$ cat config.mk
export PLATFORM = ihp-sg13g2
export DESIGN_NAME = mmu_refill
export DESIGN_NICKNAME = d
export VERILOG_FILES = /design/src/rtl/mmu_refill.sv
export SDC_FILE = /design/constraint.sdc
export NUM_CORES = 1
export LEC_CHECK = 0
export BUFFER_PORTS_ARGS = -buffer_cell sg13g2_buf_4
export CAP_MARGIN = 10
export CORE_AREA = 20 20 126 129
export DETAILED_ROUTE_END_ITERATION = 10
export DIE_AREA = 0 0 146 149
export PLACE_DENSITY = 0.57
export SYNTH_ARGS = -nofsm -noshare
export SYNTH_HDL_FRONTEND = slang
export SYNTH_SLANG_ARGS = --single-unit
$ cat constraint.sdc
create_clock -name clk -period 1.1 [get_ports clk]
set_input_delay 0.22 -clock clk [delete_from_list [all_inputs] [get_ports clk]]
set_output_delay 0.22 -clock clk [all_outputs]
set_load 0.03 [all_outputs]
$ cat src/rtl/mmu_refill.sv
// mmu_refill: hardware page-table walker for the two-bank page-map MMU.
//
// On an MMU miss it captures the MMU fault register, reads the matching PTE
// from the memory-resident page table and writes it back to the MMU through
// the register-write port (virt-write form, bit0=1). Faults that cannot be
// refilled (engine disabled, protection fault, invalid PTE) are handed to
// software as a one-cycle sw_fault pulse.
//
// Ports:
//   clk, reset_n           clock, asynchronous active-low reset
//   enable                 refill engine enabled (0: every fault -> sw_fault)
//   ptbase                 page-table base, upper word-address bits
//   fault_in               MMU fault pulse (fault_reg valid one cycle later)
//   fault_reg              MMU fault register read-back
//   abort                  pipeline flush; abandon the walk
//   mem_req/mem_addr       PTE read request, held until mem_ack
//   mem_ack/mem_rdata      one-cycle read response
//   mmu_reg_write/_data    one-cycle MMU register write
//   busy                   walk in progress
//   refill_done            faulting access may retry
//   sw_fault               raise MMU trap to software
module mmu_refill #(
    parameter int RV    = 16,
    parameter int PA    = 16,
    parameter int VA    = 16,
    parameter int NMMU  = 8,
    localparam int SEL   = $clog2(NMMU),
    localparam int PTB_W = PA - RV/16 - (SEL + 2),
    localparam int MAW   = PA - RV/16
) (
    input  logic             clk,
    input  logic             reset_n,
    input  logic             enable,
    input  logic [PTB_W-1:0] ptbase,
    input  logic             fault_in,
    input  logic [RV-1:0]    fault_reg,
    input  logic             abort,
    output logic             mem_req,
    output logic [MAW-1:0]   mem_addr,
    input  logic             mem_ack,
    input  logic [RV-1:0]    mem_rdata,
    output logic             mmu_reg_write,
    output logic [RV-1:0]    mmu_reg_data,
    output logic             busy,
    output logic             refill_done,
    output logic             sw_fault
);

    typedef enum logic [2:0] {
        S_IDLE,
        S_CAPT,
        S_REQ,
        S_WRITE,
        S_DRAIN
    } state_t;

    state_t           r_state;
    logic             r_busy;
    logic             r_mem_req;
    logic [MAW-1:0]   r_mem_addr;
    logic [RV-1:0]    r_wdata;
    logic             r_pte_valid;

    // Fault register fields
    logic [SEL-1:0] w_vpage;
    logic           w_ins;
    logic           w_sup;
    logic           w_miss;

    assign w_vpage = fault_reg[RV-1 -: SEL];
    assign w_ins   = fault_reg[3];
    assign w_sup   = fault_reg[2];
    assign w_miss  = fault_reg[1];

    // Untouched fault-register bits and PTE bit0 carry nothing for the walk.
    logic w_unused_bits;
    assign w_unused_bits = &{1'b0, fault_reg[RV-SEL-1:4], fault_reg[0], mem_rdata[0]};

    // The strobes are decoded from the registered state rather than
    // registered themselves: abort must be able to kill them in the very
    // cycle it arrives, and the CAPT decision depends on fault_reg, which
    // is only valid in that cycle.
    logic w_trap_capt;
    logic w_trap_pte;
    logic w_fill;

    assign w_trap_capt = (r_state == S_CAPT)  && !abort && (!enable || !w_miss);
    assign w_trap_pte  = (r_state == S_WRITE) && !abort && !r_pte_valid;
    assign w_fill      = (r_state == S_WRITE) && !abort &&  r_pte_valid;

    assign sw_fault      = w_trap_capt || w_trap_pte;
    assign mmu_reg_write = w_fill;
    assign refill_done   = w_fill;
    assign busy          = r_busy;
    assign mem_req       = r_mem_req;
    assign mem_addr      = r_mem_addr;
    assign mmu_reg_data  = r_wdata;

    always_ff @(posedge clk or negedge reset_n) begin
        if (!reset_n) begin
            r_state     <= S_IDLE;
            r_busy      <= 1'b0;
            r_mem_req   <= 1'b0;
            r_mem_addr  <= '0;
            r_wdata     <= '0;
            r_pte_valid <= 1'b0;
        end else begin
            case (r_state)
                S_IDLE: begin
                    if (fault_in) begin
                        r_state <= S_CAPT;
                        r_busy  <= 1'b1;
                    end
                end
                S_CAPT: begin
                    if (abort || !enable || !w_miss) begin
                        r_state <= S_IDLE;
                        r_busy  <= 1'b0;
                    end else begin
                        // PTE index: one entry per {sup, ins, vpage} slot
                        r_mem_addr <= {ptbase, w_sup, w_ins, w_vpage};
                        r_mem_req  <= 1'b1;
                        r_state    <= S_REQ;
                    end
                end
                S_REQ: begin
                    if (abort) begin
                        // Request already issued; if the ack is not here
                        // yet it must still be absorbed before going idle.
                        r_mem_req <= 1'b0;
                        if (mem_ack) begin
                            r_state <= S_IDLE;
                            r_busy  <= 1'b0;
                        end else begin
                            r_state <= S_DRAIN;
                        end
                    end else if (mem_ack) begin
                        r_mem_req   <= 1'b0;
                        r_wdata     <= {mem_rdata[RV-1:1], 1'b1};
                        r_pte_valid <= mem_rdata[1];
                        r_state     <= S_WRITE;
                    end
                end
                S_WRITE: begin
                    r_state <= S_IDLE;
                    r_busy  <= 1'b0;
                end
                S_DRAIN: begin
                    if (mem_ack) begin
                        r_state <= S_IDLE;
                        r_busy  <= 1'b0;
                    end
                end
                default: begin
                    r_state   <= S_IDLE;
                    r_busy    <= 1'b0;
                    r_mem_req <= 1'b0;
                end
            endcase
        end
    end

endmodule

==> metrics, run 1 <==
run status=complete, but fails checks; violations in the final reports=negative setup slack; Crit path required time=1.21 ns; Finished Layout Cells=209; Synth Instances=107; hold path startpoint=mem_ack; GRT Total Usage=4.08%; Die Ht=149 um; initial antenna violation count=0; P&R area growth vs syn=51.8%; Worst EP arrival=1.22 ns; RR Startpoint=r_state[2]; Final HPWL DP=4900 um; initial core utilization=24.3%; count of buffer and inverter cells on the critical path=3; aggregate routed wire length=6190 um; pins over their fanout limit=0; sequential fraction of the synthesis area=64.9%; H-tree lvl count=3; Worst Hold Path EP=r_state[2]; core footprint=11200 um^2; RSZ-0062 raised after global routing=yes; Critical Path, Cell by Cell=or2_1, buf_1, nor4_2, buf_8, buf_1, mux2_2; worst-margin pin slew=0.235 ns; vias per cell=5.23; most common cell in the netlist=dfrbpq_1; Well Taps=0; Final Skew=0.00476 ns; Post-CTS Hold Buffers=0; Tcrit/Tclk final=101%; max-slew violation count=0; Initial DRC Count=19; Synthesized Nets=155; Max Cap Viol=0; synth top area cells=dfrbpq_1, mux2_1, mux2_2; Syn. warnings=1; delay-heaviest family, CP=buffers and inverters; Max clock buf depth=2; Final Critical Period=1.11 ns; PD cells=991 nW/um^2; Hold WC Path Type=in -> reg; dpl cells=189; most frequent cells after synthesis=dfrbpq_1, mux2_1, mux2_2, nor2_1, nand2_1; Top cell by count, worst path=buf_1; ANT cells=0; crit end category=flip-flop; Pleak=471 nW; maximum vdd drop=7.68 mV; Final WS setup=-0.0121 ns; largest net degree at the start of global routing=9; CTS tree=done; FF-to-FF setup slack=-0.01 ns; FF-to-FF path depth=6; main combinational cell family by area after synthesis=multiplexers; Root Driver=buf_4; DR vias=1094; CP Launch Point=r_state[2]; slew margin rel.=90.6%; R2R Path End=mem_addr[11]; hold depth=2; Simple-Gate Fraction of Synth Area=7.88%; synthesized area per cell=25.4 um^2; CTS clk-pin slew, worst paths=0.04 ns; Fmax=0.899 GHz; FP Rows=28; startpoint types=flip-flop; post-synth top area share=64.9%; RePlAce Congestion=0.530; Crit-path slowest cell=dfrbpq_2; Sum Neg Setup Slack=-0.0362 ns; WL per Instance=29.6 um; number of primary I/O pins=84; Filler cells=722; GRT overflow=0; global-route wire length before repair=9240 um; TritonCTS Buffers=9; vias in the first global route=1241; Yosys reg bits=36; Reg area=1770 um^2; post-synth cell types=22; post-detailed-route count of antenna-violating nets=0; Die X-Extent=146 um; compound-gate portion of the synthesized area=2.87%; drt first pass iters=3; xor-xnor portion of the synthesized cell area=0%; Layout Utilization=36.9%; max incr delay on CP=0.19 ns; worst setup path category=reg -> reg; worst skew pair latency=0.22 ns; clk sink count=36; Buffers on Ports=72; share of cells above drive strength 1=49.3%; fin nets=252; Cell Area, Synth=2720 um^2; Critical Path Fanout Max=6; Hold Violations, Final=0; Die ar.=21800 um^2; multi-input combinational cell area=871 um^2; drt drc=0; share of synthesized area spent on multiplexers=21.2%; Synth Flop Type=dfrbpq_1; Setup-failing EPs final=6; Yosys top cell by area=dfrbpq_1
==> metal layers <==
metal	track usage (%)	vias to the layer above	routed length, um
Metal1	-	602	-
Metal2	9.56	490	3290
Metal3	7.07	2	2870
Metal4	0	0	30
Metal5	0	-	0
==> logic make-up (layout without fill, tap and decap cells) <==
kind of cell           Yosys count  count (layout)
and+or+nand+nor                 23              23
AOI/OAI and AO/OA                8               8
muxes                           31              31
buffers and inverters            9             111
DFF                             36              36
==> stage by stage <==
stage | cell area, um^2 | setup WS (ns) | power (mW) | hold slack, ns
finish | 4130 | -0.0121 | 4.09 | 0.148
floorplan | 2730 | -0.0676 | 2.88 | 0.278
detailed placement | 3900 | -0.0172 | 3.47 | 0.305
CTS | 4090 | -0.0162 | 4.14 | 0.134
global route | 4130 | -0.0768 | 4.26 | 0.131
global placement | 3900 | -0.0116 | 3.47 | 0.303
==> cell usage in the layout (no fill, tap or decap), types with 2 or more instances in the layout <==
cell type,count
o21ai_1,3
a21oi_1,3
buf_1,15
dfrbpq_1,34
mux2_1,24
buf_8,7
nand2_1,5
nand4_1,2
nor2_1,5
buf_4,79
buf_2,3
nor3_1,2
inv_1,6
or2_1,2
dfrbpq_2,2
mux2_2,7
nor2b_1,2
==> how the worst max path moves through the flow <==
stage	cells after the start	slack, ns	to
5_1_grt	4	-0.08	mmu_reg_write
6_report	6	-0.01	mem_addr[11]
3_5_place_dp	6	-0.02	mem_addr[8]
2_1_floorplan	5	-0.07	mem_addr[0]
3_3_place_gp	6	-0.01	mem_addr[8]
4_1_cts	4	-0.02	mmu_reg_write
==> where the power goes <==
part           switching (mW)  internal (mW)
Sequential              0.119           2.23
Combinational           0.522          0.570
Clock                   0.308          0.341
==> worst register-to-register path: cells and delay by family (launching register included) <==
kind          cells  stage delay, ns
flops             1            0.19
simple gates      2            0.30
buf+inv           3            0.33
mux               1            0.17
==> repair_timing <==
action                                  CTS  global route
setup buffers                             1             4
cloned                                    0             0
pin swaps                                 2             1
gates resized for setup                   3             2
endpoints found under the setup margin    3            14
==> final cells by class <==
cell class,instances,share of cell area (%)
flip-flops and latches,36,42.8
clock inverters,4,0.528
inverters,3,0.440
repair buffers,92,31.4
multi-input cells,62,21.1
clock buffers,12,3.69
==> flip-flops by register name, summed over array words and instances (netlist names) <==
| signal | count |
|---|---|
| busy | 1 |
| mmu_reg_data | 16 |
| mem_req | 1 |
| r_state | 3 |
| mem_addr | 15 |
Note: power is estimated with default switching activity, not from simulation.
==> run 2: changes to the inputs <==
--- a/config.mk
+++ b/config.mk
@@ -7,10 +7,10 @@
 export LEC_CHECK = 0
 export BUFFER_PORTS_ARGS = -buffer_cell sg13g2_buf_4
 export CAP_MARGIN = 10
-export CORE_AREA = 20 20 126 129
+export CORE_AREA = 20 20 120 123
 export DETAILED_ROUTE_END_ITERATION = 10
-export DIE_AREA = 0 0 146 149
-export PLACE_DENSITY = 0.57
+export DIE_AREA = 0 0 140 143
+export PLACE_DENSITY = 0.62
 export SYNTH_ARGS = -nofsm -noshare
 export SYNTH_HDL_FRONTEND = slang
 export SYNTH_SLANG_ARGS = --single-unit
==> run 2 against run 1 <==
Against the previous run: the run now ends clean; cell area shrank 0.31%; core utilization grew 5.0 points; clock-buffer cell count unchanged; maximum frequency up 2.3%; via count is 4.8% lower; clock power about the same.
==> metrics, run 2 (synthesized netlist as in run 1, its figures left out) <==
post-detailed-route count of antenna-violating nets=0 (unchanged); initial antenna violation count=0 (unchanged); most frequent cells in the layout=buf_4, dfrbpq_1, mux2_1, buf_1; Hold Violations, Final=0 (unchanged); worst-margin pin slew=0.234 ns (-0.000713 ns); RR Startpoint=r_state[2]; total chip power=4.08 mW (-0.24%); aggregate routed wire length=5980 um (-3.3%); startpoint types=flip-flop; FP Rows=26 (-7.1%); Tcrit/Tclk final=98.8% (-2.3 points); Filler cells=589 (-18%); Final Skew=0.00388 ns (-0.000878 ns); Well Taps=0 (unchanged); initial core utilization=27.7% (+3.4 points); vias per cell=5.03 (-3.9%); CTS clk-pin slew, worst paths=0.04 ns (about the same); global-route wire length before repair=8760 um (-5.2%); crit end category=output pin; max-slew violation count=0 (unchanged); ANT cells=0 (unchanged); clk sink count=36 (unchanged); Buffers on Ports=72 (unchanged); drt drc=0 (unchanged); Worst EP arrival=0.87 ns (-0.35 ns); hold depth=2 (unchanged); PD cells=992 nW/um^2 (about the same); share of cells above drive strength 1=48.8% (-0.49 points); Die X-Extent=140 um (-4.1%); Root Driver=buf_4; vias in the first global route=1212 (-2.3%); Initial DRC Count=30 (+11); Placement Setup Slack=-0.000905 ns (+0.0163 ns); Final Critical Period=1.09 ns (-0.0252 ns); P&R area growth vs syn=51.3%; Setup-failing EPs final=0 (-6); RePlAce Congestion=0.542 (+2.3%); largest net degree at the start of global routing=9 (unchanged); maximum vdd drop=8.70 mV (+13%); Die ar.=20000 um^2 (-8.0%); drt first pass iters=4 (+1); worst hold margin=0.153 ns (+0.00420 ns); TritonCTS Buffers=9 (unchanged); Final HPWL DP=4850 um (-1.0%); Hold WC Path Type=in -> reg; fin nets=250 (-0.79%); Final WS setup=0.0131 ns (+0.0252 ns); Crit path required time=0.88 ns (-0.33 ns); H-tree lvl count=3 (unchanged); run status=complete, no violations; slew margin rel.=90.7% (about the same); FF-to-FF path depth=6 (unchanged); pins over their fanout limit=0 (unchanged); number of primary I/O pins=84 (unchanged); Die Ht=143 um (-4.0%); Fmax=0.920 GHz (+2.3%); Critical Path Fanout Max=3 (-3); CP Launch Point=r_state[2]; DR vias=1041 (-4.8%); WL per Instance=28.9 um (-2.4%); CTS tree=done; Largest register FFs=16 (unchanged); commonest non-fill, non-tap cell in the layout=buf_4; Max Cap Viol=0 (unchanged); Pleak=391 nW (-17%); core footprint=9810 um^2 (-12%); RSZ-0062 raised after global routing=yes; GRT overflow=0 (unchanged); worst setup path category=reg -> out; GRT Total Usage=4.22% (+0.14 points); worst skew pair latency=0.22 ns (about the same); Max clock buf depth=2 (unchanged); hold path startpoint=mem_ack
[run 2: worst max-delay path: stages (launching register included)]
cell      delay [ns]
dfrbpq_2        0.19
or2_1           0.12
or2_2           0.14
nor2_2          0.10
buf_8           0.11
[run 2: what timing repair did]
action                     4_1_cts  5_1_grt
pin swaps                        2        0
hold endpoints to repair         0        0
setup buffers                    2        3
setup endpoints to repair        3        5
gates resized for setup          2        1
hold buffers                     0        0
[run 2: where the power goes]
part | total, mW | switching [mW] | internal (mW)
clock | 0.652 | 0.311 | 0.341
combinational | 1.08 | 0.510 | 0.567
sequential | 2.35 | 0.121 | 2.23
total | 4.08 | 0.942 | 3.14
[run 2: final timing paths]
kind	endpoint	slack [ns]
max in group asynchronous	mem_addr[6]	0.60
max reg2reg	mem_addr[11]	0.06
min reg2reg	mem_req	0.32
min	r_state[2]	0.15
min in group asynchronous	mem_addr[2]	0.20
max	mmu_reg_write	0.01
[run 2: stage by stage]
stage | instance area (um^2) | instances | util [%] | setup TNS [ns]
final | 4110 | 207 | 41.9 | 0
after floorplan | 2730 | 107 | - | -0.608
after CTS | 4090 | 204 | 41.7 | -0.00645
after global routing | 4110 | 207 | 41.9 | -0.105
after detailed placement | 3890 | 187 | 39.6 | -0.000905
after global placement | 3890 | 187 | 39.6 | -0.0448
[run 2: layout make-up]
type / instances / area (um^2) / share of cell area [%]
clock buffers: 12 / 152 / 3.71
clock inverters: 4 / 21.8 / 0.529
inverters: 3 / 16.3 / 0.397
multi-input cells: 62 / 871 / 21.2
flip-flops and latches: 36 / 1770 / 43.0
repair buffers: 90 / 1280 / 31.2
[run 2: per-layer routing]
layer	part of all wire, %	vias to the layer above	routed length, um	GRT usage, %
Metal3	43	2	2550	6.41
Metal2	57	436	3430	11.1
Metal5	0	-	0	0
Metal4	0.067	0	4	0
Metal1	-	603	-	-
==> run 3: changes to the inputs <==
--- a/config.mk
+++ b/config.mk
@@ -5,11 +5,12 @@
 export SDC_FILE = /design/constraint.sdc
 export NUM_CORES = 1
 export LEC_CHECK = 0
+export ABC_AREA = 1
 export BUFFER_PORTS_ARGS = -buffer_cell sg13g2_buf_4
 export CAP_MARGIN = 10
-export CORE_AREA = 20 20 120 123
+export CORE_AREA = 20 20 121 124
 export DETAILED_ROUTE_END_ITERATION = 10
-export DIE_AREA = 0 0 140 143
+export DIE_AREA = 0 0 141 144
 export PLACE_DENSITY = 0.62
 export SYNTH_ARGS = -nofsm -noshare
 export SYNTH_HDL_FRONTEND = slang
==> run 3 against run 2 <==
Against the previous run: the run now ends with negative setup slack unresolved; non-clock buffer count grew 5; die area grew 1.4%; maximum frequency shrank 4.7%; largest power group unchanged; synthesized cell count grew 36%; worst setup slack lost 0.053 ns; clock skew grew 0.0021 ns; register-to-register slack gained 0.03 ns; critical path type unchanged; area after synthesis grew 2.8%; largest cell class unchanged; clock power shrank 6.9%; cell area grew 2.2%.
==> metrics, run 3 <==
Setup-failing EPs final=3 (+3); Buffers on Ports=72 (unchanged); GRT overflow=0 (unchanged); maximum vdd drop=8.45 mV (-2.9%); initial core utilization=28.2% (+0.51 points); Root Driver=buf_4; Synth Flop Type=dfrbpq_1; CTS clk-pin slew, worst paths=0.04 ns (about the same); TritonCTS Buffers=9 (unchanged); most common cell in the netlist=dfrbpq_1; RR Startpoint=r_state[2]; core footprint=9910 um^2 (+0.96%); startpoint types=flip-flop; most frequent cells in the layout=buf_4, dfrbpq_1, nand2_1, inv_1, o21ai_1; Cell Area, Synth=2790 um^2 (+2.8%); GRT Total Usage=4.32% (+0.098 points); Reg area=1770 um^2 (unchanged); Critical Path Fanout Max=5 (+2); Die ar.=20300 um^2 (+1.4%); violations in the final reports=negative setup slack; largest net degree at the start of global routing=9 (unchanged); P&R area growth vs syn=50.5%; aggregate routed wire length=5940 um (-0.70%); Yosys top cell by area=dfrbpq_1; Hold WC Path Type=in -> reg; ANT cells=0 (unchanged); fin nets=294 (+18%); max-slew violation count=0 (unchanged); Final WS setup=-0.0401 ns (-0.0532 ns); Placement Setup Slack=0.0514 ns (+0.0524 ns); worst setup path category=reg -> out; Crit path required time=0.88 ns (about the same); FP Rows=26 (unchanged); CP Launch Point=r_state[2]; Crit-path slowest cell=dfrbpq_2; delay-heaviest family, CP=simple AND/OR/NAND/NOR gates; post-detailed-route count of antenna-violating nets=0 (unchanged); most frequent cells after synthesis=dfrbpq_1, nand2_1, inv_1, o21ai_1, nor2_1; Filler cells=614 (+4.2%); Final Critical Period=1.14 ns (+0.0532 ns); CTS tree=done; multi-input combinational cell area=869 um^2 (-0.21%); worst-margin pin slew=0.212 ns (-0.0222 ns); Synthesized Nets=194 (+25%); PD cells=1260 nW/um^2 (+28%); vias in the first global route=1381 (+14%); Initial DRC Count=70 (+130%); Sum Neg Setup Slack=-0.0875 ns (-0.0875 ns); worst hold margin=0.164 ns (+0.0118 ns); global-route wire length before repair=9260 um (+5.8%); Final Skew=0.00602 ns (+0.00214 ns); Max Cap Viol=0 (unchanged); Largest register FFs=16 (unchanged); H-tree lvl count=3 (unchanged); RSZ-0062 raised after global routing=yes; Well Taps=0 (unchanged); worst skew pair latency=0.23 ns (about the same); pins over their fanout limit=0 (unchanged); synth top area cells=dfrbpq_1, nand2_1, mux2_1; post-synth cell types=19 (-14%); commonest non-fill, non-tap cell in the layout=buf_4; Pleak=388 nW (-0.64%); slew margin rel.=91.5% (+0.88 points); count of buffer and inverter cells on the critical path=3 (+2); Worst EP arrival=0.92 ns (+0.05 ns); Hold Violations, Final=0 (unchanged); synthesized area per cell=19.1 um^2 (-25%); crit end category=output pin; Tcrit/Tclk final=104% (+4.8 points); Yosys reg bits=36 (unchanged); hold path startpoint=mem_rdata[5]; WL per Instance=24.0 um (-17%); Syn. warnings=1 (unchanged); clk sink count=36 (unchanged); Die X-Extent=141 um (+0.71%); share of cells above drive strength 1=42.3% (-6.5 points); drt drc=0 (unchanged); number of primary I/O pins=84 (unchanged); Die Ht=144 um (+0.70%); sequential fraction of the synthesis area=63.1% (-1.8 points); Layout Utilization=42.5% (+0.53 points); max incr delay on CP=0.20 ns (about the same); run status=complete, but fails checks; RePlAce Congestion=0.520 (-4.1%); Final HPWL DP=4890 um (+0.82%); Synth Instances=146 (+36%); Fmax=0.877 GHz (-4.7%); Max clock buf depth=2 (unchanged); vias per cell=4.96 (-1.5%); post-synth top area share=63.1% (-1.8 points); Critical Path, Cell by Cell=inv_4, nand3_1, nor3_2, buf_2, buf_8; drt first pass iters=3 (-1); DR vias=1229 (+18%); initial antenna violation count=0 (unchanged)
run 3: cell types whose count changed in the layout (fill, tap and decap cells not counted), moves of 4 or more:
| cell | previous run | this run |
|---|---|---|
| mux2_1 | 24 | 9 |
| inv_1 | 7 | 23 |
| nand2b_1 | 1 | 5 |
| nand2_1 | 5 | 26 |
| buf_2 | 1 | 5 |
| nor2_1 | 5 | 11 |
| o21ai_1 | 3 | 14 |
run 3: cells by family after synthesis:
| logic type | after synthesis | synth area share (%) |
|---|---|---|
| AOI/OAI and AO/OA | 17 | 5.52 |
| and+or+nand+nor | 52 | 14.9 |
| DFF | 36 | 63.1 |
| muxes | 15 | 10.1 |
| buffers and inverters | 26 | 6.36 |
run 3: worst reg2reg max path, delay by kind of cell, from the launching register on:
kind,cells,stage delay [ns]
buffers and inverters,3,0.31
AND/OR/NAND/NOR,2,0.22
flip-flops,1,0.20
multiplexers,1,0.17
run 3: power breakdown:
| part | switching (mW) | internal, mW |
|---|---|---|
| Clock | 0.297 | 0.310 |
| Sequential | 0.210 | 2.61 |
| Combinational | 0.956 | 0.941 |
| Total | 1.46 | 3.86 |
run 3: timing repair:
| item | CTS | global route |
|---|---|---|
| hold buffers | 0 | 0 |
| resized for setup | 4 | 3 |
| pin swaps | 3 | 1 |
| setup buffers | 2 | 5 |
| setup endpoints to repair | 3 | 16 |
run 3: stage by stage:
step,cells,power [mW],cell area (um^2)
finish,248,5.32,4210
floorplan,146,3.80,2800
global route,248,5.62,4210
CTS,243,5.39,4140
global placement,228,4.72,3960
detailed placement,228,4.73,3960
run 3: area by class of cell:
type                            count  share of cell area [%]
Sequential cell                    36                    42.0
Timing Repair Buffer               95                    31.0
Clock buffer                        9                    3.11
Inverter                           20                    2.72
Multi-Input combinational cell     84                    20.7
Clock inverter                      4                   0.518
run 3: final timing paths:
kind / end / slack [ns] / cells after the start
min reg2reg: mmu_reg_data[0] / 0.29 / 1
min in group asynchronous: mmu_reg_data[11] / 0.20 / 1
max: mmu_reg_write / -0.04 / 5
min: mmu_reg_data[5] / 0.16 / 3
max reg2reg: mem_addr[6] / 0.09 / 6
max in group asynchronous: mem_addr[12] / 0.62 / 3
run 3: metal layers:
metal	GRT usage [%]	wire length, um	vias up
Metal1	-	-	696
Metal2	9.49	2920	529
Metal3	7.91	3010	4
Metal4	0	13	0
Metal5	0	0	-
